This run uses the IHP SG13G2 PDK with a modified .lib file. The gates' delay, capacitance and power values were changed, so the results differ from those of the original IHP SG13G2. The other PDK files (.lef, .gds, wire RC) are unchanged.

## src/rtl/mux_arb_n_pkg.sv

```systemverilog
// Shared constants and helpers for the N-channel registered selector/arbiter.
// Mode codes and the wrapping channel-index increment live here.
package mux_pkg;

    localparam logic MODE_DIRECT = 1'b0;
    localparam logic MODE_RR     = 1'b1;

    // Next channel after idx in an n-channel ring; n need not be a power of two.
    function automatic int unsigned wrap_inc(input int unsigned idx, input int unsigned n);
        if (idx >= n - 1)
            return 0;
        else
            return idx + 1;
    endfunction

endpackage

```

## src/rtl/mux_arb_n_rr_arbiter.sv

```systemverilog
// Combinational round-robin arbiter: first requester at or above ptr, wrapping.
// The request vector is doubled and masked below ptr so one scan covers the wrap.
module rr_arbiter #(
    parameter int N  = 8,
    parameter int SW = $clog2(N)
) (
    input  logic [N-1:0]  req,
    input  logic [SW-1:0] ptr,
    output logic [N-1:0]  grant_oh,
    output logic [SW-1:0] grant_idx,
    output logic          any
);
    import mux_pkg::*;

    logic [2*N-1:0] req2;
    logic [2*N-1:0] mask2;
    logic [2*N-1:0] masked;
    int             win;

    always_comb begin
        req2   = {req, req};
        mask2  = {{N{1'b0}}, {N{1'b1}}} << ptr;
        masked = req2 & mask2;
    end

    always_comb begin
        any = 1'b0;
        win = 0;
        for (int j = 0; j < 2 * N; j++) begin
            if (!any && masked[j]) begin
                any = 1'b1;
                win = (j >= N) ? (j - N) : j;
            end
        end
    end

    always_comb begin
        grant_idx = SW'(win);
        grant_oh  = any ? (N'(1) << win) : '0;
    end

endmodule

```

## src/rtl/mux_arb_n.sv

```systemverilog
// N-channel, W-bit registered multiplexer with direct-select and round-robin
// modes, delivering the chosen word through a one-entry valid/ready register.
module mux_arb_n #(
    parameter int N  = 8,
    parameter int W  = 8,
    parameter int SW = $clog2(N)
) (
    input  logic           clk,
    input  logic           rst_n,
    input  logic           en_l,
    input  logic           mode,
    input  logic [SW-1:0]  sel,
    input  logic [N-1:0]   in_valid,
    input  logic [N*W-1:0] in_data,
    output logic [N-1:0]   in_ready,
    output logic           out_valid,
    output logic [W-1:0]   out_data,
    output logic [SW-1:0]  out_ch,
    input  logic           out_ready
);
    import mux_pkg::*;

    logic [SW-1:0] ptr;
    logic [N-1:0]  rr_oh;
    logic [SW-1:0] rr_idx;
    logic          rr_any;

    logic          dir_any;
    logic          grant_any;
    logic [SW-1:0] grant_idx;
    logic [W-1:0]  sel_data;
    logic          load;

    logic          vld_p0;
    logic [W-1:0]  data_p0;
    logic [SW-1:0] ch_p0;

    rr_arbiter #(
        .N  (N),
        .SW (SW)
    ) u_rr (
        .req       (in_valid),
        .ptr       (ptr),
        .grant_oh  (rr_oh),
        .grant_idx (rr_idx),
        .any       (rr_any)
    );

    // Direct select: codes at or above N match no channel and so never grant.
    always_comb begin
        dir_any = 1'b0;
        for (int i = 0; i < N; i++) begin
            if (sel == SW'(i) && in_valid[i])
                dir_any = 1'b1;
        end
    end

    always_comb begin
        if (mode == MODE_RR) begin
            grant_any = rr_any;
            grant_idx = rr_idx;
        end else begin
            grant_any = dir_any;
            grant_idx = sel;
        end
    end

    always_comb begin
        sel_data = '0;
        for (int i = 0; i < N; i++) begin
            if (grant_idx == SW'(i))
                sel_data = in_data[i*W +: W];
        end
    end

    // A slot is free when empty or being drained this cycle; nothing accepts in reset.
    always_comb begin
        load     = rst_n && !en_l && (!vld_p0 || out_ready) && grant_any;
        in_ready = load ? (N'(1) << grant_idx) : '0;
    end

    // Stage p0: output register and round-robin pointer
    always_ff @(posedge clk) begin
        if (!rst_n) begin
            vld_p0  <= 1'b0;
            data_p0 <= '0;
            ch_p0   <= '0;
            ptr     <= '0;
        end else begin
            if (load) begin
                vld_p0  <= 1'b1;
                data_p0 <= sel_data;
                ch_p0   <= grant_idx;
            end else if (out_ready) begin
                vld_p0  <= 1'b0;
            end
            if (load && mode == MODE_RR)
                ptr <= SW'(wrap_inc(32'(grant_idx), N));
        end
    end

    always_comb begin
        out_valid = vld_p0;
        out_data  = data_p0;
        out_ch    = ch_p0;
    end

endmodule
```

## config.mk

```make
export PLATFORM = ihp-sg13g2
export DESIGN_NAME = mux_arb_n
export DESIGN_NICKNAME = d
export VERILOG_FILES = /design/src/rtl/mux_arb_n_pkg.sv /design/src/rtl/mux_arb_n_rr_arbiter.sv /design/src/rtl/mux_arb_n.sv
export SDC_FILE = /design/constraint.sdc
export NUM_CORES = 1
export LEC_CHECK = 0
export BUFFER_PORTS_ARGS = -buffer_cell sg13g2_buf_2
export CAP_MARGIN = 5
export CORE_UTILIZATION = 49
export CTS_CLUSTER_DIAMETER = 200
export DETAILED_ROUTE_END_ITERATION = 12
export GPL_TIMING_DRIVEN = 0
export LIB_FILES = /design/modified/sg13g2_stdcell_typ_1p20V_25C.lib
export PLACE_DENSITY_LB_ADDON = 0.08
export SYNTH_ARGS = -nofsm -noshare
export SYNTH_HDL_FRONTEND = slang
export SYNTH_SLANG_ARGS = --single-unit
```

## constraint.sdc

```tcl
create_clock -name clk -period 1.5 [get_ports clk]
set_input_delay 0.15 -clock clk [delete_from_list [all_inputs] [get_ports clk]]
set_output_delay 0.15 -clock clk [all_outputs]
set_load 0.02 [all_outputs]
```

## ihp-sg13g2_excerpts/config.mk

```make
# From ihp-sg13g2/config.mk (excerpt)
# A value set with ?= is a default, which the design's own settings replace.
export DONT_USE_CELLS += \
sg13g2_lgcp_1 \
sg13g2_sighold \
sg13g2_slgcp_1 \
sg13g2_dfrbp_2
export IO_PLACER_V ?= Metal2
export IO_PLACER_H ?= Metal3
export MIN_ROUTING_LAYER    ?= Metal2
export MAX_ROUTING_LAYER    ?= Metal5
```

## ihp-sg13g2_excerpts/tech.lef

```lef
# From ihp-sg13g2/lef/sg13g2_tech.lef (excerpt)
LAYER Metal1
  TYPE ROUTING ;
  DIRECTION HORIZONTAL ;
  PITCH 0.42 ;
  WIDTH 0.16 ;
END Metal1
LAYER Metal2
  TYPE ROUTING ;
  DIRECTION VERTICAL ;
  PITCH 0.48 ;
  WIDTH 0.20 ;
END Metal2
LAYER Metal3
  TYPE ROUTING ;
  DIRECTION HORIZONTAL ;
  PITCH 0.42 ;
  WIDTH 0.20 ;
END Metal3
LAYER Metal4
  TYPE ROUTING ;
  DIRECTION VERTICAL ;
  PITCH 0.48 ;
  WIDTH 0.20 ;
END Metal4
LAYER Metal5
  TYPE ROUTING ;
  DIRECTION HORIZONTAL ;
  PITCH 0.42 ;
  WIDTH 0.20 ;
END Metal5
# From ihp-sg13g2/lef/sg13g2_stdcell.lef (excerpt)
SITE CoreSite
  CLASS CORE ;
  SIZE 0.48 BY 3.78 ;
END CoreSite
```

## ihp-sg13g2_excerpts/setRC.tcl

```tcl
# From ihp-sg13g2/setRC.tcl (excerpt)
# Resistance in kohm and capacitance in pF, per um of wire. Final timing uses extracted values instead.
set_layer_rc -layer Metal2 -resistance 2.53519E-03 -capacitance 1.69121E-04
set_layer_rc -layer Metal3 -resistance 1.54329E-03 -capacitance 1.82832E-04
set_layer_rc -layer Metal4 -resistance 6.31424E-04 -capacitance 1.66454E-04
set_layer_rc -layer Metal5 -resistance 6.84051E-04 -capacitance 8.57431E-05
set_wire_rc -signal -resistance 2.07259E-03 -capacitance 1.73072E-04
set_wire_rc -clock -resistance 2.48603E-03 -capacitance 1.44812E-04
```

## ihp-sg13g2_excerpts/modified/cells.lib

```liberty
/* Modified .lib (not the original IHP SG13G2 values) */
/* An excerpt, not the whole library; the values are the modified ones that the flow read. Cells:
   for some kinds of gate, the type with the most instances after synthesis (run 1). Some cells of
   the worst setup path after layout (run 1) are included. Some of that path's arcs have their delay
   table, with only the index points near the path's slews and loads. Of an arc's conditions, only
   those that set its delay on the path are kept. The other tables are samples, cut to their first
   index points. Everything else is left out. */
/* /design/modified/sg13g2_stdcell_typ_1p20V_25C.lib (modified) */
library (sg13g2_stdcell_typ_1p20V_25C) {
  delay_model : table_lookup;
  capacitive_load_unit (1,pf);
  leakage_power_unit : "1pW";
  time_unit : "1ns";
  voltage_unit : "1V";
  input_threshold_pct_fall : 50;
  input_threshold_pct_rise : 50;
  nom_voltage : 1.2;
  output_threshold_pct_fall : 50;
  output_threshold_pct_rise : 50;
  slew_lower_threshold_pct_fall : 20;
  slew_lower_threshold_pct_rise : 20;
  slew_upper_threshold_pct_fall : 80;
  slew_upper_threshold_pct_rise : 80;
  power_lut_template (POWER_7x7ds1) {
    variable_1 : input_transition_time;
    variable_2 : total_output_net_capacitance;
  }
  lu_table_template (TIMING_DELAY_7x7ds1) {
    variable_1 : input_net_transition;
    variable_2 : total_output_net_capacitance;
  }
  power_lut_template (passive_POWER_7x1ds1) {
    variable_1 : input_transition_time;
  }
  cell (sg13g2_a21o_2) {
    area : 14.5152;
    pin (X) {
      direction : "output";
      function : "((A1*A2)+B1)";
      timing () {
        related_pin : "A1";
        timing_sense : positive_unate;
        timing_type : combinational;
        when : "!B1";
        cell_rise (TIMING_DELAY_7x7ds1) {
          index_1 ("0.0186, 0.0966, 0.174");
          index_2 ("0.0468, 0.078");
          values ( \
            "0.0867833, 0.110184", \
            "0.107044, 0.130419", \
            "0.122256, 0.145703" \
          );
        }
      }
    }
    pin (A1) {
      direction : "input";
      capacitance : 0.00313063;
    }
    pin (A2) {
      direction : "input";
      capacitance : 0.00312377;
    }
    pin (B1) {
      direction : "input";
      capacitance : 0.00296841;
    }
  }
  cell (sg13g2_a21oi_1) {
    area : 9.072;
    cell_leakage_power : 141.951;
    pin (Y) {
      direction : "output";
      function : "!((A1*A2)+B1)";
    }
    pin (A1) {
      direction : "input";
      capacitance : 0.00325503;
    }
    pin (A2) {
      direction : "input";
      capacitance : 0.00329345;
    }
    pin (B1) {
      direction : "input";
      capacitance : 0.00310855;
    }
  }
  cell (sg13g2_and2_1) {
    area : 9.072;
    cell_leakage_power : 277.972;
    pin (X) {
      direction : "output";
      function : "(A*B)";
      timing () {
        related_pin : "B";
        timing_sense : positive_unate;
        timing_type : combinational;
        cell_fall (TIMING_DELAY_7x7ds1) {
          index_1 ("0.0186, 0.0966");
          index_2 ("0.001, 0.0234");
          values ( \
            "0.0546859, 0.104989", \
            "0.0866557, 0.137965" \
          );
        }
      }
    }
    pin (A) {
      direction : "input";
      capacitance : 0.00315277;
    }
    pin (B) {
      direction : "input";
      capacitance : 0.00314479;
    }
  }
  cell (sg13g2_buf_2) {
    area : 9.072;
    cell_leakage_power : 381.245;
    pin (X) {
      direction : "output";
      function : "A";
      timing () {
        related_pin : "A";
        timing_sense : positive_unate;
        timing_type : combinational;
        cell_rise (TIMING_DELAY_7x7ds1) {
          index_1 ("0.0186, 0.0966");
          index_2 ("0.001, 0.0468, 0.078");
          values ( \
            "0.0420512, 0.0946515, 0.127475", \
            "0.0701313, 0.123542, 0.15633" \
          );
        }
      }
    }
    pin (A) {
      direction : "input";
      capacitance : 0.00264545;
    }
  }
  cell (sg13g2_dfrbpq_1) {
    area : 48.9888;
    cell_leakage_power : 872.982;
    pin (Q) {
      direction : "output";
      function : "IQ";
    }
    pin (CLK) {
      direction : "input";
      capacitance : 0.00252041;
      internal_power () {
        rise_power (passive_POWER_7x1ds1) {
          index_1 ("0.0186, 0.0966, 0.174");
          values ( \
            "0.0122619, 0.0118332, 0.0118625" \
          );
        }
      }
    }
    pin (D) {
      direction : "input";
      capacitance : 0.00129185;
    }
    pin (RESET_B) {
      direction : "input";
      capacitance : 0.00462886;
    }
    ff (IQ,IQN) {
      clear : "RESET_B'";
      clocked_on : "CLK";
      next_state : "D";
    }
  }
  cell (sg13g2_dfrbpq_2) {
    area : 50.8032;
    pin (Q) {
      direction : "output";
      function : "IQ";
      timing () {
        related_pin : "CLK";
        timing_sense : non_unate;
        timing_type : rising_edge;
        cell_fall (TIMING_DELAY_7x7ds1) {
          index_1 ("0.0186, 0.0966, 0.174");
          index_2 ("0.001, 0.0468");
          values ( \
            "0.158456, 0.217711", \
            "0.194154, 0.25334", \
            "0.218204, 0.277385" \
          );
        }
      }
    }
    pin (CLK) {
      direction : "input";
      capacitance : 0.00252894;
    }
    pin (D) {
      direction : "input";
      capacitance : 0.00129518;
    }
    pin (RESET_B) {
      direction : "input";
      capacitance : 0.00466896;
    }
    ff (IQ,IQN) {
      clear : "RESET_B'";
      clocked_on : "CLK";
      next_state : "D";
    }
  }
  cell (sg13g2_inv_1) {
    area : 5.4432;
    cell_leakage_power : 83.1642;
    pin (Y) {
      direction : "output";
      function : "!(A)";
      timing () {
        related_pin : "A";
        timing_sense : negative_unate;
        timing_type : combinational;
        cell_rise (TIMING_DELAY_7x7ds1) {
          index_1 ("0.0186, 0.0966");
          index_2 ("0.001, 0.0234, 0.039");
          values ( \
            "0.0148066, 0.0611258, 0.0922586", \
            "0.02868, 0.0917129, 0.124086" \
          );
        }
      }
    }
    pin (A) {
      direction : "input";
      capacitance : 0.00349829;
    }
  }
  cell (sg13g2_mux2_1) {
    area : 18.144;
    cell_leakage_power : 278.363;
    pin (X) {
      direction : "output";
      function : "(!S*A0)+(S*A1)";
      timing () {
        related_pin : "A0";
        timing_sense : positive_unate;
        timing_type : combinational;
        cell_rise (TIMING_DELAY_7x7ds1) {
          index_1 ("0.0186, 0.0966");
          index_2 ("0.001, 0.0234");
          values ( \
            "0.0412141, 0.0780547", \
            "0.0597405, 0.0967547" \
          );
        }
      }
      internal_power () {
        related_pin : "S";
        rise_power (POWER_7x7ds1) {
          index_1 ("0.0186, 0.0966, 0.174");
          index_2 ("0.001, 0.0234");
          values ( \
            "0.00726142, 0.0075659", \
            "0.00718834, 0.00747738", \
            "0.00716338, 0.00739578" \
          );
        }
      }
    }
    pin (A0) {
      direction : "input";
      capacitance : 0.00233566;
    }
    pin (A1) {
      direction : "input";
      capacitance : 0.00242307;
    }
    pin (S) {
      direction : "input";
      capacitance : 0.00424226;
    }
  }
  cell (sg13g2_nand2_1) {
    area : 7.2576;
    cell_leakage_power : 127.556;
    pin (Y) {
      direction : "output";
      function : "!(A*B)";
    }
    pin (A) {
      direction : "input";
      capacitance : 0.00328996;
    }
    pin (B) {
      direction : "input";
      capacitance : 0.00339506;
    }
  }
  cell (sg13g2_nand3_1) {
    area : 9.072;
    pin (Y) {
      direction : "output";
      function : "!(A*B*C)";
      timing () {
        related_pin : "A";
        timing_sense : negative_unate;
        timing_type : combinational;
        cell_fall (TIMING_DELAY_7x7ds1) {
          index_1 ("0.0186, 0.0966, 0.174");
          index_2 ("0.001, 0.0234, 0.039");
          values ( \
            "0.043051, 0.176638, 0.26784", \
            "0.0680322, 0.212739, 0.304461", \
            "0.0839205, 0.247282, 0.340819" \
          );
        }
      }
    }
    pin (A) {
      direction : "input";
      capacitance : 0.00328294;
    }
    pin (B) {
      direction : "input";
      capacitance : 0.00343082;
    }
    pin (C) {
      direction : "input";
      capacitance : 0.00339625;
    }
  }
  cell (sg13g2_nor2_1) {
    area : 7.2576;
    cell_leakage_power : 79.6066;
    pin (Y) {
      direction : "output";
      function : "!(A+B)";
      timing () {
        related_pin : "B";
        timing_sense : negative_unate;
        timing_type : combinational;
        cell_rise (TIMING_DELAY_7x7ds1) {
          index_1 ("0.0186, 0.0966");
          index_2 ("0.001, 0.0234");
          values ( \
            "0.0202029, 0.0956939", \
            "0.0332414, 0.115817" \
          );
        }
      }
      internal_power () {
        related_pin : "B";
        rise_power (POWER_7x7ds1) {
          index_1 ("0.0186, 0.0966");
          index_2 ("0.001, 0.0234, 0.039");
          values ( \
            "0.00212556, 0.00252312, 0.00252551", \
            "0.00204618, 0.0022821, 0.0023159" \
          );
        }
      }
    }
    pin (A) {
      direction : "input";
      capacitance : 0.00252376;
    }
    pin (B) {
      direction : "input";
      capacitance : 0.00242282;
    }
  }
  cell (sg13g2_o21ai_1) {
    area : 9.072;
    cell_leakage_power : 120.308;
    pin (Y) {
      direction : "output";
      function : "!((A1+A2)*B1)";
      timing () {
        related_pin : "A2";
        timing_sense : negative_unate;
        timing_type : combinational;
        cell_rise (TIMING_DELAY_7x7ds1) {
          index_1 ("0.0186, 0.0966, 0.174");
          index_2 ("0.001, 0.0234, 0.039");
          values ( \
            "0.0327509, 0.121164, 0.181292", \
            "0.0492225, 0.141116, 0.201441", \
            "0.0607835, 0.160605, 0.221176" \
          );
        }
      }
    }
    pin (A1) {
      direction : "input";
      capacitance : 0.00394471;
    }
    pin (A2) {
      direction : "input";
      capacitance : 0.0039085;
    }
    pin (B1) {
      direction : "input";
      capacitance : 0.00375527;
    }
  }
  cell (sg13g2_or2_1) {
    area : 9.072;
    cell_leakage_power : 134.427;
    pin (X) {
      direction : "output";
      function : "(A+B)";
      timing () {
        related_pin : "A";
        timing_sense : positive_unate;
        timing_type : combinational;
        cell_rise (TIMING_DELAY_7x7ds1) {
          index_1 ("0.0186, 0.0966, 0.174");
          index_2 ("0.001, 0.0234, 0.039");
          values ( \
            "0.055803, 0.121118, 0.164116", \
            "0.0925951, 0.158428, 0.201479", \
            "0.116322, 0.183015, 0.226026" \
          );
        }
      }
    }
    pin (A) {
      direction : "input";
      capacitance : 0.00306125;
    }
    pin (B) {
      direction : "input";
      capacitance : 0.00284843;
    }
  }
  cell (sg13g2_tiehi) {
    area : 7.2576;
    cell_leakage_power : 66.1954;
    pin (L_HI) {
      direction : "output";
      function : "1";
    }
  }
  cell (sg13g2_xnor2_1) {
    area : 14.5152;
    cell_leakage_power : 356.424;
    pin (Y) {
      direction : "output";
      function : "!(A^B)";
      timing () {
        related_pin : "A";
        timing_sense : non_unate;
        timing_type : combinational;
        cell_rise (TIMING_DELAY_7x7ds1) {
          index_1 ("0.0186, 0.0966");
          index_2 ("0.001, 0.0234");
          values ( \
            "0.042429, 0.145404", \
            "0.0639115, 0.170495" \
          );
        }
      }
    }
    pin (A) {
      direction : "input";
      capacitance : 0.0047223;
    }
    pin (B) {
      direction : "input";
      capacitance : 0.00427418;
    }
  }
}
```

Results with the modified .lib:
# == Cells and area after synthesis (run 1), for the excerpt's cell types ==
# synth_cells_by_type
cell,n,total_area_um2
nor2_1,27,196.0
a21oi_1,21,190.5
nand2_1,20,145.2
o21ai_1,17,154.2
dfrbpq_1,15,734.8
mux2_1,15,272.2
inv_1,12,65.3
and2_1,8,72.6
nand3_1,8,72.6
buf_2,7,63.5
or2_1,7,63.5
xnor2_1,2,29.0
tiehi,1,7.3
types not in the excerpt (17),81,1026.7
total,241,3093.3

# == Slew, load and delay along the final worst setup path (run 1) ==
# Loads are pin plus wire capacitance. Wire resistance can move a delay away from a plain table lookup.
# layout_path_start
kind,register to output
launch_clock_arrival_ns,0.1293
# layout_arcs
cell,arc,edge_in_out,input_wire_delay_ns,input_transition_ns,fanout,load_cap_pF,arc_delay_ns,out_arrival_ns
dfrbpq_2,CLK to Q,rise to fall,0.0000,0.0258,2,0.0108,0.1744,0.3037
buf_1,A to X,fall to fall,0.0002,0.0286,2,0.0106,0.0605,0.3644
and2_1,B to X,fall to fall,0.0001,0.0313,2,0.0121,0.0849,0.4494
o21ai_1,A2 to Y,fall to rise,0.0001,0.0418,4,0.0255,0.1349,0.5844
nand2_2,B to Y,rise to fall,0.0007,0.1545,2,0.0091,0.0879,0.6730
a221oi_1,B1 to Y,fall to rise,0.0000,0.0561,1,0.0053,0.0779,0.7509
buf_2,A to X,rise to rise,0.0001,0.0703,3,0.0229,0.0859,0.8369
buf_1,A to X,rise to rise,0.0003,0.0431,2,0.0089,0.0626,0.8998
a21o_2,A1 to X,rise to rise,0.0001,0.0342,8,0.0493,0.0919,0.9918
nand3_1,A to Y,rise to fall,0.0011,0.0585,1,0.0052,0.0820,1.0749
buf_2,A to X,fall to fall,0.0000,0.0763,3,0.0149,0.0800,1.1550
nor2_1,B to Y,fall to rise,0.0002,0.0271,1,0.0065,0.0404,1.1956
buf_2,A to X,rise to rise,0.0001,0.0430,1,0.0240,0.0772,1.2728
# layout_path_end
arrival_ns,1.2732
required_ns,1.3500
slack_ns,0.0768

Results with the modified .lib:
==> reports/qor.csv, run 1 <==
metric,value,unit
grt_overflow,0,
clk_latency,130,ps
final_cell_mix,"110 x buf_2, 27 x nor2_1, 19 x a21oi_1, 19 x nand2_1, 17 x o21ai_1",
dieArea,13100,um^2
die_h,114,um
wl_per_cell,26.2,um
wirelength,9.97,mm
cts.sinks,15,
cts_tree,built,
vias,2273,
maxCapViolCount,0,
drc,0,
h-tree-depth,2,
relSlewSlack,91.7,%
pin_count,100,
core_area,5950,um^2
tap_cells,0,
powerDensity,323,nW/um^2
final_cells,381,
r2r_start,ptr[0]$_SDFFE_PN0P_,
synthCells,241,
place.gp.congestion,0.572,
fmax,703,MHz
cp-end-kind,primary output,
cts_max_path_buffers,2,
worst-r2r-cell-count,16,
hp-class,input pin to flip-flop,
initial_core_util,52.0,%
ys_seq_elements,15,
synth_warnings,1,
rrSetupSlack,130,ps
top_layer,Metal4,
period_needed,1420,ps
hp-start,in_data[36],
root_buffer,buf_4,
status,finished clean,
setup_viol,0,
holdBufCountCts,0,
maxSlewViolCount,0,
grt_max_degree,9,
syn2layout_area_growth,42.7,%
worst_pin_slew,208,ps
seq_area,738,um^2
cp_data_required_time,1350,ps
post_synth_num_cell_types,30,
mostFrequentLayoutCell,buf_2,
min_period_over_period,94.9,%
hold_depth,3,
grt_use_total,10.4,%
fillers,309,
firstDrtPassIters,4,
syn-mean-instance-area,12.8,um^2
grt_pass1_wl,14.9,mm
wl_metal2,5.00,mm
cp.arrival,1270,ps
seq_area_frac_synth,23.8,%
first_global_vias,2275,
detail_route.vias_per_cell,5.97,
cts_buffers,5,
hold_viol,0,
wl_metal4,456,um
holdWs,180,ps
drv_fanout,0,
diodes,0,
multiInputGateArea,2180,um^2
fin_skew,4.40,ps
dp_hpwl,8.19,mm
crit_type,flip-flop to primary output,
cellLeakagePower,171,nW
place_inst,367,
die_x,114,um
drive_gt1_share,34.9,%
path_clk_slew,30,ps
grt_antenna_before_repair,0,
final_util,74.2,%
fin_nets,462,
drt_first_iter_violations,139,
reg2reg_to,out_data[2]$_SDFFE_PN0P_,
crit_path_start_kind,flip-flop,
io_buffers,99,
peakVddDrop,6830,uV
dr_wl_metal3,4.52,mm
fin_setup_tns,0,ps
antenna_left,0,
row_count,20,
syn-cell-area,3090,um^2
crit_fanout,8,
hold_end,out_data[4]$_SDFFE_PN0P_,
-- per-layer routing --
metal,up-vias,global-route usage (%)
Metal1,1153,-
Metal2,1035,26.2
Metal3,85,16.4
Metal4,0,0.0737
Metal5,-,0
-- registers in the layout, summed over array words and instances (netlist names) --
register / flops
out_ch: 3
out_data: 8
out_valid: 1
ptr: 3
-- cell usage after synthesis --
master	count	area share [%]
inv_1	12	2.1
buf_1	5	1.2
o21ai_1	17	5.0
or2_1	7	2.1
nand2_1	20	4.7
nand3_1	8	2.3
tiehi	1	0.23
and4_1	2	0.94
buf_2	7	2.1
a21o_1	9	3.7
mux2_1	15	8.8
nor2_2	1	0.35
a221oi_1	12	5.6
xnor2_1	2	0.94
a22oi_1	7	2.5
nand3b_1	3	1.2
nor3_1	7	2.1
nor4_1	1	0.35
and3_1	5	2.1
mux4_1	4	4.9
and2_1	8	2.3
nor2_1	27	6.3
nand2b_1	8	2.3
nor2b_1	7	2.1
a21oi_2	1	0.47
buf_4	2	0.94
nand4_1	6	2.1
or3_1	1	0.41
dfrbpq_1	15	24
a21oi_1	21	6.2
-- critical path, cell delays in order (launching register included) --
cell and delay [ps]:
dfrbpq_2 170, buf_1 60, and2_1 80, o21ai_1 130, nand2_2 90, a221oi_1 80, buf_2 90, buf_1 60
a21o_2 90, nand3_1 80, buf_2 80, nor2_1 40, buf_2 80
-- power by group --
group / internal (W) / switching, W
Sequential: 0.000639 / 0.00000856
Clock: 0.000207 / 0.000105
Combinational: 0.000256 / 0.000213
Total: 0.00110 / 0.000326
-- stage by stage --
stage                     setup WS (ps)  area (um^2)  power, W
final                              76.8         4410   0.00143
after global routing              -22.6         4410   0.00149
after CTS                          8.22         4330   0.00141
after detailed placement          -86.4         4190   0.00108
after global placement              159         4090   0.00106
after floorplan                     385         3200  0.000884
-- cell families after synthesis --
logic type | share of synthesized area (%)
other | 0.235
DFF | 23.8
and+or+nand+nor | 31.7
xor gates and xnor gates | 0.938
AOI/OAI and AO/OA | 23.4
buffers and inverters | 6.28
muxes | 13.7
-- worst max-delay path by stage --
stage | from | end | slack [ps] | depth (start not counted)
5_1_grt | ptr[2]$_SDFFE_PN0P_ | in_ready[0] | -20 | 12
3_3_place_gp | in_valid[1] | in_ready[5] | 160 | 10
3_5_place_dp | ptr[2]$_SDFFE_PN0P_ | out_data[2]$_SDFFE_PN0P_ | -90 | 15
4_1_cts | ptr[2]$_SDFFE_PN0P_ | in_ready[6] | 8 | 14
2_1_floorplan | ptr[1]$_SDFFE_PN0P_ | out_data[3]$_SDFFE_PN0P_ | 390 | 9
6_report | ptr[2]$_SDFFE_PN0P_ | in_ready[5] | 80 | 12
-- timing repair --
action,in CTS,in global routing
gates cloned,0,0
pin swaps,3,6
gates resized for setup,11,13
setup buffers,5,5
endpoints found under the setup margin,13,14
-- area by class of cell --
class	count	area share, %
Multi-Input combinational cell	199	49.3
Timing Repair Buffer	122	25.6
Sequential cell	15	16.7
Buffer	12	2.55
Tie cell	15	2.47
Clock buffer	6	1.85
Inverter	12	1.48
Note: power is estimated with default switching activity, not from simulation.
==> run 2, diff against run 1 <==
--- a/config.mk
+++ b/config.mk
@@ -8,6 +8,7 @@
 export BUFFER_PORTS_ARGS = -buffer_cell sg13g2_buf_2
 export CAP_MARGIN = 5
 export CORE_UTILIZATION = 49
+export CTS_BUF_LIST = sg13g2_buf_4
 export CTS_CLUSTER_DIAMETER = 200
 export DETAILED_ROUTE_END_ITERATION = 12
 export GPL_TIMING_DRIVEN = 0
Results with the modified .lib:
==> reports/qor.csv, run 2 (synthesized netlist as in run 1, its figures left out) <==
metric,value,unit,change
detail_route.vias_per_cell,6.06,,was 5.97
peakVddDrop,6820,uV,was 6830 uV
final_util,74.1,%,was 74.2%
p_switching,0.000325,W,was 0.000326 W
tap_cells,0,,unchanged
place.gp.congestion,0.572,,unchanged
drt_first_iter_violations,128,,was 139
hp-start,in_data[36],,unchanged
hold_viol,0,,unchanged
wirelength,9.98,mm,was 9.97 mm
drc,0,,unchanged
die_h,114,um,unchanged
maxSlewViolCount,0,,unchanged
r2r_start,ptr[2]$_SDFFE_PN0P_,,was ptr[0]$_SDFFE_PN0P_
crit_type,flip-flop to primary output,,unchanged
diodes,0,,unchanged
status,finished clean,,unchanged
critPathMaxStageDelay,180,ps,was 170 ps
drv_fanout,0,,unchanged
grt_max_degree,9,,unchanged
cp_data_required_time,1350,ps,about the same
rrSetupSlack,120,ps,was 130 ps
grt_use_total,10.4,%,about the same
fin_setup_tns,0,ps,unchanged
largest_register_ff_count,8,,unchanged
clk_latency,130,ps,about the same
io_buffers,99,,unchanged
root_buffer,buf_4,,unchanged
p_comb_share,33.2,%,was 32.9%
drive_gt1_share,34.6,%,was 34.9%
seq_power_share,45.9,%,was 45.3%
cts.sinks,15,,unchanged
cellLeakagePower,171,nW,about the same
reg2reg_to,out_data[0]$_SDFFE_PN0P_,,was out_data[2]$_SDFFE_PN0P_
finalPower,0.00141,W,was 0.00143 W
die_x,114,um,unchanged
cts_tree,built,,unchanged
hp-class,input pin to flip-flop,,unchanged
initial_core_util,52.0,%,unchanged
crit_slowest_cell,dfrbpq_2,,unchanged
cp-end-kind,primary output,,unchanged
pwr-share-clk,20.8,%,was 21.8%
cts_buffers,5,,unchanged
fin_nets,462,,unchanged
h-tree-depth,2,,unchanged
min_period_over_period,95.2,%,was 94.9%
pin_count,100,,unchanged
switching_share,23.1,%,was 22.8%
vias,2308,,was 2273
firstDrtPassIters,5,,was 4
fin_skew,3.97,ps,was 4.40 ps
grt_pass1_wl,14.9,mm,about the same
row_count,20,,unchanged
antenna_left,0,,unchanged
core_area,5950,um^2,unchanged
final_cell_mix,"109 x buf_2, 27 x nor2_1, 19 x a21oi_1, 19 x nand2_1, 17 x o21ai_1",,"was 110 x buf_2, 27 x nor2_1, 19 x a21oi_1, 19 x nand2_1, 17 x o21ai_1"
p_int,0.00108,W,was 0.00110 W
cp.arrival,1280,ps,was 1270 ps
syn2layout_area_growth,42.6,%,was 42.7%
hold_end,out_data[4]$_SDFFE_PN0P_,,unchanged
setup_viol,0,,unchanged
grt_overflow,0,,unchanged
crit_fanout,8,,unchanged
period_needed,1430,ps,was 1420 ps
wl_per_cell,26.2,um,about the same
dp_hpwl,8.19,mm,unchanged
mostFrequentLayoutCell,buf_2,,unchanged
fmax,700,MHz,was 703 MHz
first_global_vias,2275,,unchanged
cp_cell_sequence,buf_1 > and2_1 > o21ai_1 > nand2_2 > a221oi_1 > buf_2 > buf_1 > a21o_2 > nand3_1 > buf_2 > nor2_1 > buf_2,,unchanged
path_clk_slew,30,ps,about the same
powerDensity,320,nW/um^2,was 323 nW/um^2
relSlewSlack,91.8,%,was 91.7%
worst_pin_slew,206,ps,was 208 ps
crit_path_start_kind,flip-flop,,unchanged
hold_depth,3,,unchanged
worst-r2r-cell-count,14,,was 16
crit_top_cell,buf_2,,unchanged
dieArea,13100,um^2,unchanged
maxCapViolCount,0,,unchanged
cts_max_path_buffers,2,,unchanged
grt_antenna_before_repair,0,,unchanged
## run 2: changes by cell type in the layout (fill, tap and decap cells not counted), sizes merged
cell,before,now
buf,140,139
inv,12,13
## run 2: critical path, delay by kind of cell (launching register included)
family | cells | cell delay (ps)
buffers and inverters | 5 | 370
AO/OA/AOI/OAI | 3 | 310
AND/OR/NAND/NOR | 4 | 290
flip-flops | 1 | 180
## run 2: cell type report
type                       instances  area [um^2]
multi-input combinational        199         2180
fill                             309         1540
timing repair buffer             122         1130
sequential                        15          738
buffer                            12          112
tie                               15          109
clock buffer                       5         72.6
inverter                          12         65.3
clock inverter                     1         5.44
## run 2: power by group through the flow
stage	registers, W	clock network [W]	logic [W]
after global routing	0.000649	0.000324	0.000504
after floorplan	0.000664	0	0.000221
after global placement	0.000651	0	0.000411
final	0.000647	0.000294	0.000469
after CTS	0.000647	0.000303	0.000445
after detailed placement	0.000652	0	0.000432
## run 2: worst max-delay path by stage
| stage | startpoint | end | cells after the start |
|---|---|---|---|
| 3_5_place_dp | ptr[2]$_SDFFE_PN0P_ | out_data[2]$_SDFFE_PN0P_ | 15 |
| 5_1_grt | ptr[2]$_SDFFE_PN0P_ | in_ready[0] | 12 |
| 3_3_place_gp | in_valid[1] | in_ready[5] | 10 |
| 4_1_cts | ptr[2]$_SDFFE_PN0P_ | in_ready[6] | 14 |
| 6_report | ptr[2]$_SDFFE_PN0P_ | in_ready[5] | 12 |
| 2_1_floorplan | ptr[1]$_SDFFE_PN0P_ | out_data[3]$_SDFFE_PN0P_ | 9 |
## run 2: stage by stage
stage / setup WS [ps] / hold WS (ps) / cell area [um^2] / instances
after floorplan: 385 / 232 / 3200 / 255
after global placement: 159 / 238 / 4090 / 354
after detailed placement: -86.4 / 241 / 4190 / 367
after CTS: 8.22 / 175 / 4330 / 378
after global routing: -22.6 / 186 / 4410 / 381
final: 71.4 / 182 / 4410 / 381
## run 2: metal layers
layer | global-route usage (%) | wire, um
Metal5 | 0 | 0
Metal4 | 0.0737 | 557
Metal3 | 16.4 | 4470
Metal2 | 26.2 | 4950
## run 2: timing repair
| action | 4_1_cts | 5_1_grt |
|---|---|---|
| gates resized for setup | 11 | 13 |
| setup buffers | 5 | 5 |
| endpoints found under the setup margin | 13 | 14 |
| hold buffers | 0 | 0 |
| pin swaps | 3 | 6 |
| cloned | 0 | 0 |
==> run 3, diff against run 2 <==
==> constraint.sdc (replaced) <==
create_clock -name clk -period 1.5 [get_ports clk]
set_input_delay 0.3 -clock clk [delete_from_list [all_inputs] [get_ports clk]]
set_output_delay 0.3 -clock clk [all_outputs]
set_load 0.02 [all_outputs]
Results with the modified .lib:
==> reports/qor.csv, run 3 (synthesized netlist as in run 1, its figures left out) <==
metric,value,unit,change
relSlewSlack,92.6,%,was 91.8%
violations,setup timing,,
min_period_over_period,102,%,was 95.2%
cp.arrival,1230,ps,was 1280 ps
period_needed,1530,ps,was 1430 ps
row_count,20,,unchanged
fin_skew,4.05,ps,was 3.97 ps
dieArea,13100,um^2,unchanged
holdBufCountCts,0,,unchanged
grt_max_degree,9,,unchanged
dr_wl_metal3,4.94,mm,was 4.47 mm
maxCapViolCount,0,,unchanged
p_int,0.00119,W,was 0.00108 W
grt_overflow,0,,unchanged
place_inst,367,,unchanged
crit_slowest_cell,dfrbpq_1,,was dfrbpq_2
seq_power_share,41.5,%,was 45.9%
firstDrtPassIters,4,,was 5
mostFrequentLayoutCell,buf_2,,unchanged
diodes,0,,unchanged
cp_cell_sequence,buf_2 > buf_8 > and2_1 > o21ai_1 > nand2_2 > a221oi_1 > buf_2 > a21oi_2 > buf_8 > nand2b_2 > buf_2 > nor2_2 > buf_8,,was buf_1 > and2_1 > o21ai_1 > nand2_2 > a221oi_1 > buf_2 > buf_1 > a21o_2 > nand3_1 > buf_2 > nor2_1 > buf_2
first_global_vias,2342,,was 2275
final_cells,429,,was 381
powerDensity,310,nW/um^2,was 320 nW/um^2
cp_data_required_time,1200,ps,was 1350 ps
pwr-share-clk,19.3,%,was 20.8%
p_switching,0.000374,W,was 0.000325 W
gr-usage-metal3,16.4,%,unchanged
fmax,654,MHz,was 700 MHz
critPathMaxStageDelay,170,ps,was 180 ps
crit_type,flip-flop to primary output,,unchanged
cpLargestDelayFamily,buffers and inverters,,unchanged
p_comb_share,39.2,%,was 33.2%
die_x,114,um,unchanged
cts_buffers,5,,unchanged
grt_use_total,10.7,%,was 10.4%
core_area,5950,um^2,unchanged
worst_pin_slew,186,ps,was 206 ps
busiest_layer,Metal2,,unchanged
multiInputGateArea,2230,um^2,was 2180 um^2
pin_count,100,,unchanged
tap_cells,0,,unchanged
fin_nets,510,,was 462
vias,2697,,was 2308
grt_antenna_before_repair,0,,unchanged
wl_metal2,5.45,mm,was 4.95 mm
fillers,234,,was 309
grt_pass1_wl,15.4,mm,was 14.9 mm
path_buf_inv,6,,was 5
setup_viol,5,,was 0
detail_route.vias_per_cell,6.29,,was 6.06
wl_metal4,1.32,mm,was 557 um
seq_area,738,um^2,unchanged
largest_register_ff_count,8,,unchanged
initial_core_util,52.0,%,unchanged
use_metal4,0.737,%,was 0.0737%
status,"finished, violations left",,was finished clean
wirelength,11.7,mm,was 9.98 mm
peakVddDrop,6860,uV,was 6820 uV
metal2_usage,27.1,%,was 26.2%
drive_gt1_share,35.4,%,was 34.6%
path_clk_slew,30,ps,about the same
drt_first_iter_violations,212,,was 128
rsz0062_at_grt,yes,,
hold_viol,0,,unchanged
maxSlewViolCount,0,,unchanged
cts_tree,built,,unchanged
drv_fanout,0,,unchanged
cts.sinks,15,,unchanged
h-tree-depth,2,,unchanged
cellLeakagePower,164,nW,was 171 nW
switching_share,24.0,%,was 23.1%
clk_latency,140,ps,was 130 ps
crit_path_start_kind,flip-flop,,unchanged
dp_hpwl,8.19,mm,unchanged
place.gp.congestion,0.572,,unchanged
final_cell_mix,"105 x buf_2, 60 x buf_1, 22 x nor2_1",,"was 109 x buf_2, 27 x nor2_1, 19 x a21oi_1, 19 x nand2_1, 17 x o21ai_1"
io_buffers,99,,unchanged
root_buffer,buf_4,,unchanged
hp-class,flip-flop to flip-flop,,was input pin to flip-flop
antenna_left,0,,unchanged
syn2layout_area_growth,62.6,%,was 42.6%
drc,0,,unchanged
cts_max_path_buffers,2,,unchanged
finalPower,0.00156,W,was 0.00141 W
cp-end-kind,primary output,,unchanged
wl_per_cell,27.3,um,was 26.2 um
worst_slack,-29.7,ps,was 71.4 ps
die_h,114,um,unchanged
crit_fanout,6,,was 8
-- run 3: worst paths after layout --
kind | to | startpoint | cells after the start | slack (ps)
setup reg to reg | out_data[6]$_SDFFE_PN0P_ | ptr[0]$_SDFFE_PN0P_ | 19 | 20
setup / recovery | in_ready[2] | ptr[0]$_SDFFE_PN0P_ | 13 | -30
hold reg to reg | out_data[5]$_SDFFE_PN0P_ | out_data[5]$_SDFFE_PN0P_ | 2 | 260
hold / removal | out_data[5]$_SDFFE_PN0P_ | out_data[5]$_SDFFE_PN0P_ | 2 | 260
-- run 3: worst min-delay path, stage by stage (launching register included) --
cell	delay [ps]
dfrbpq_1	170
nor2_1	30
nor4_1	20
-- run 3: through the flow --
step	hold slack, ps	setup WS (ps)	setup TNS, ps	area (um^2)	util (%)
after floorplan	279	127	0	3200	-
after global placement	238	-141	-547	4090	68.8
after detailed placement	241	-258	-2660	4190	70.4
after CTS	250	-7.68	-7.68	4550	76.5
after global routing	276	-107	-811	5030	84.5
final	256	-29.7	-65.5	5030	84.5
-- run 3: area by class of cell --
| class | count | area share (%) |
|---|---|---|
| Sequential cell | 15 | 14.7 |
| Clock buffer | 5 | 1.44 |
| Buffer | 11 | 3.54 |
| Clock inverter | 1 | 0.108 |
| Multi-Input combinational cell | 199 | 44.4 |
| Tie cell | 15 | 2.16 |
| Timing Repair Buffer | 171 | 32.4 |
| Inverter | 12 | 1.33 |
-- run 3: power by group through the flow --
stage	sequential (W)	combinational [W]	clock, W
after floorplan	0.000664	0.000221	0
after global placement	0.000651	0.000411	0
after detailed placement	0.000652	0.000432	0
after CTS	0.000647	0.000492	0.000303
after global routing	0.000649	0.000648	0.000324
final	0.000647	0.000611	0.000300
-- run 3: routing by layer --
metal   part of all wire [%]  vias to the layer above
Metal1                     -                     1252
Metal2                    47                     1220
Metal3                    42                      223
Metal4                    11                        2
Metal5                     0                        -
-- run 3: what timing repair did --
| action | CTS | global route |
|---|---|---|
| setup buffers | 19 | 44 |
| resized for setup | 34 | 29 |
| setup endpoints to repair | 13 | 12 |
| pin swaps | 10 | 17 |
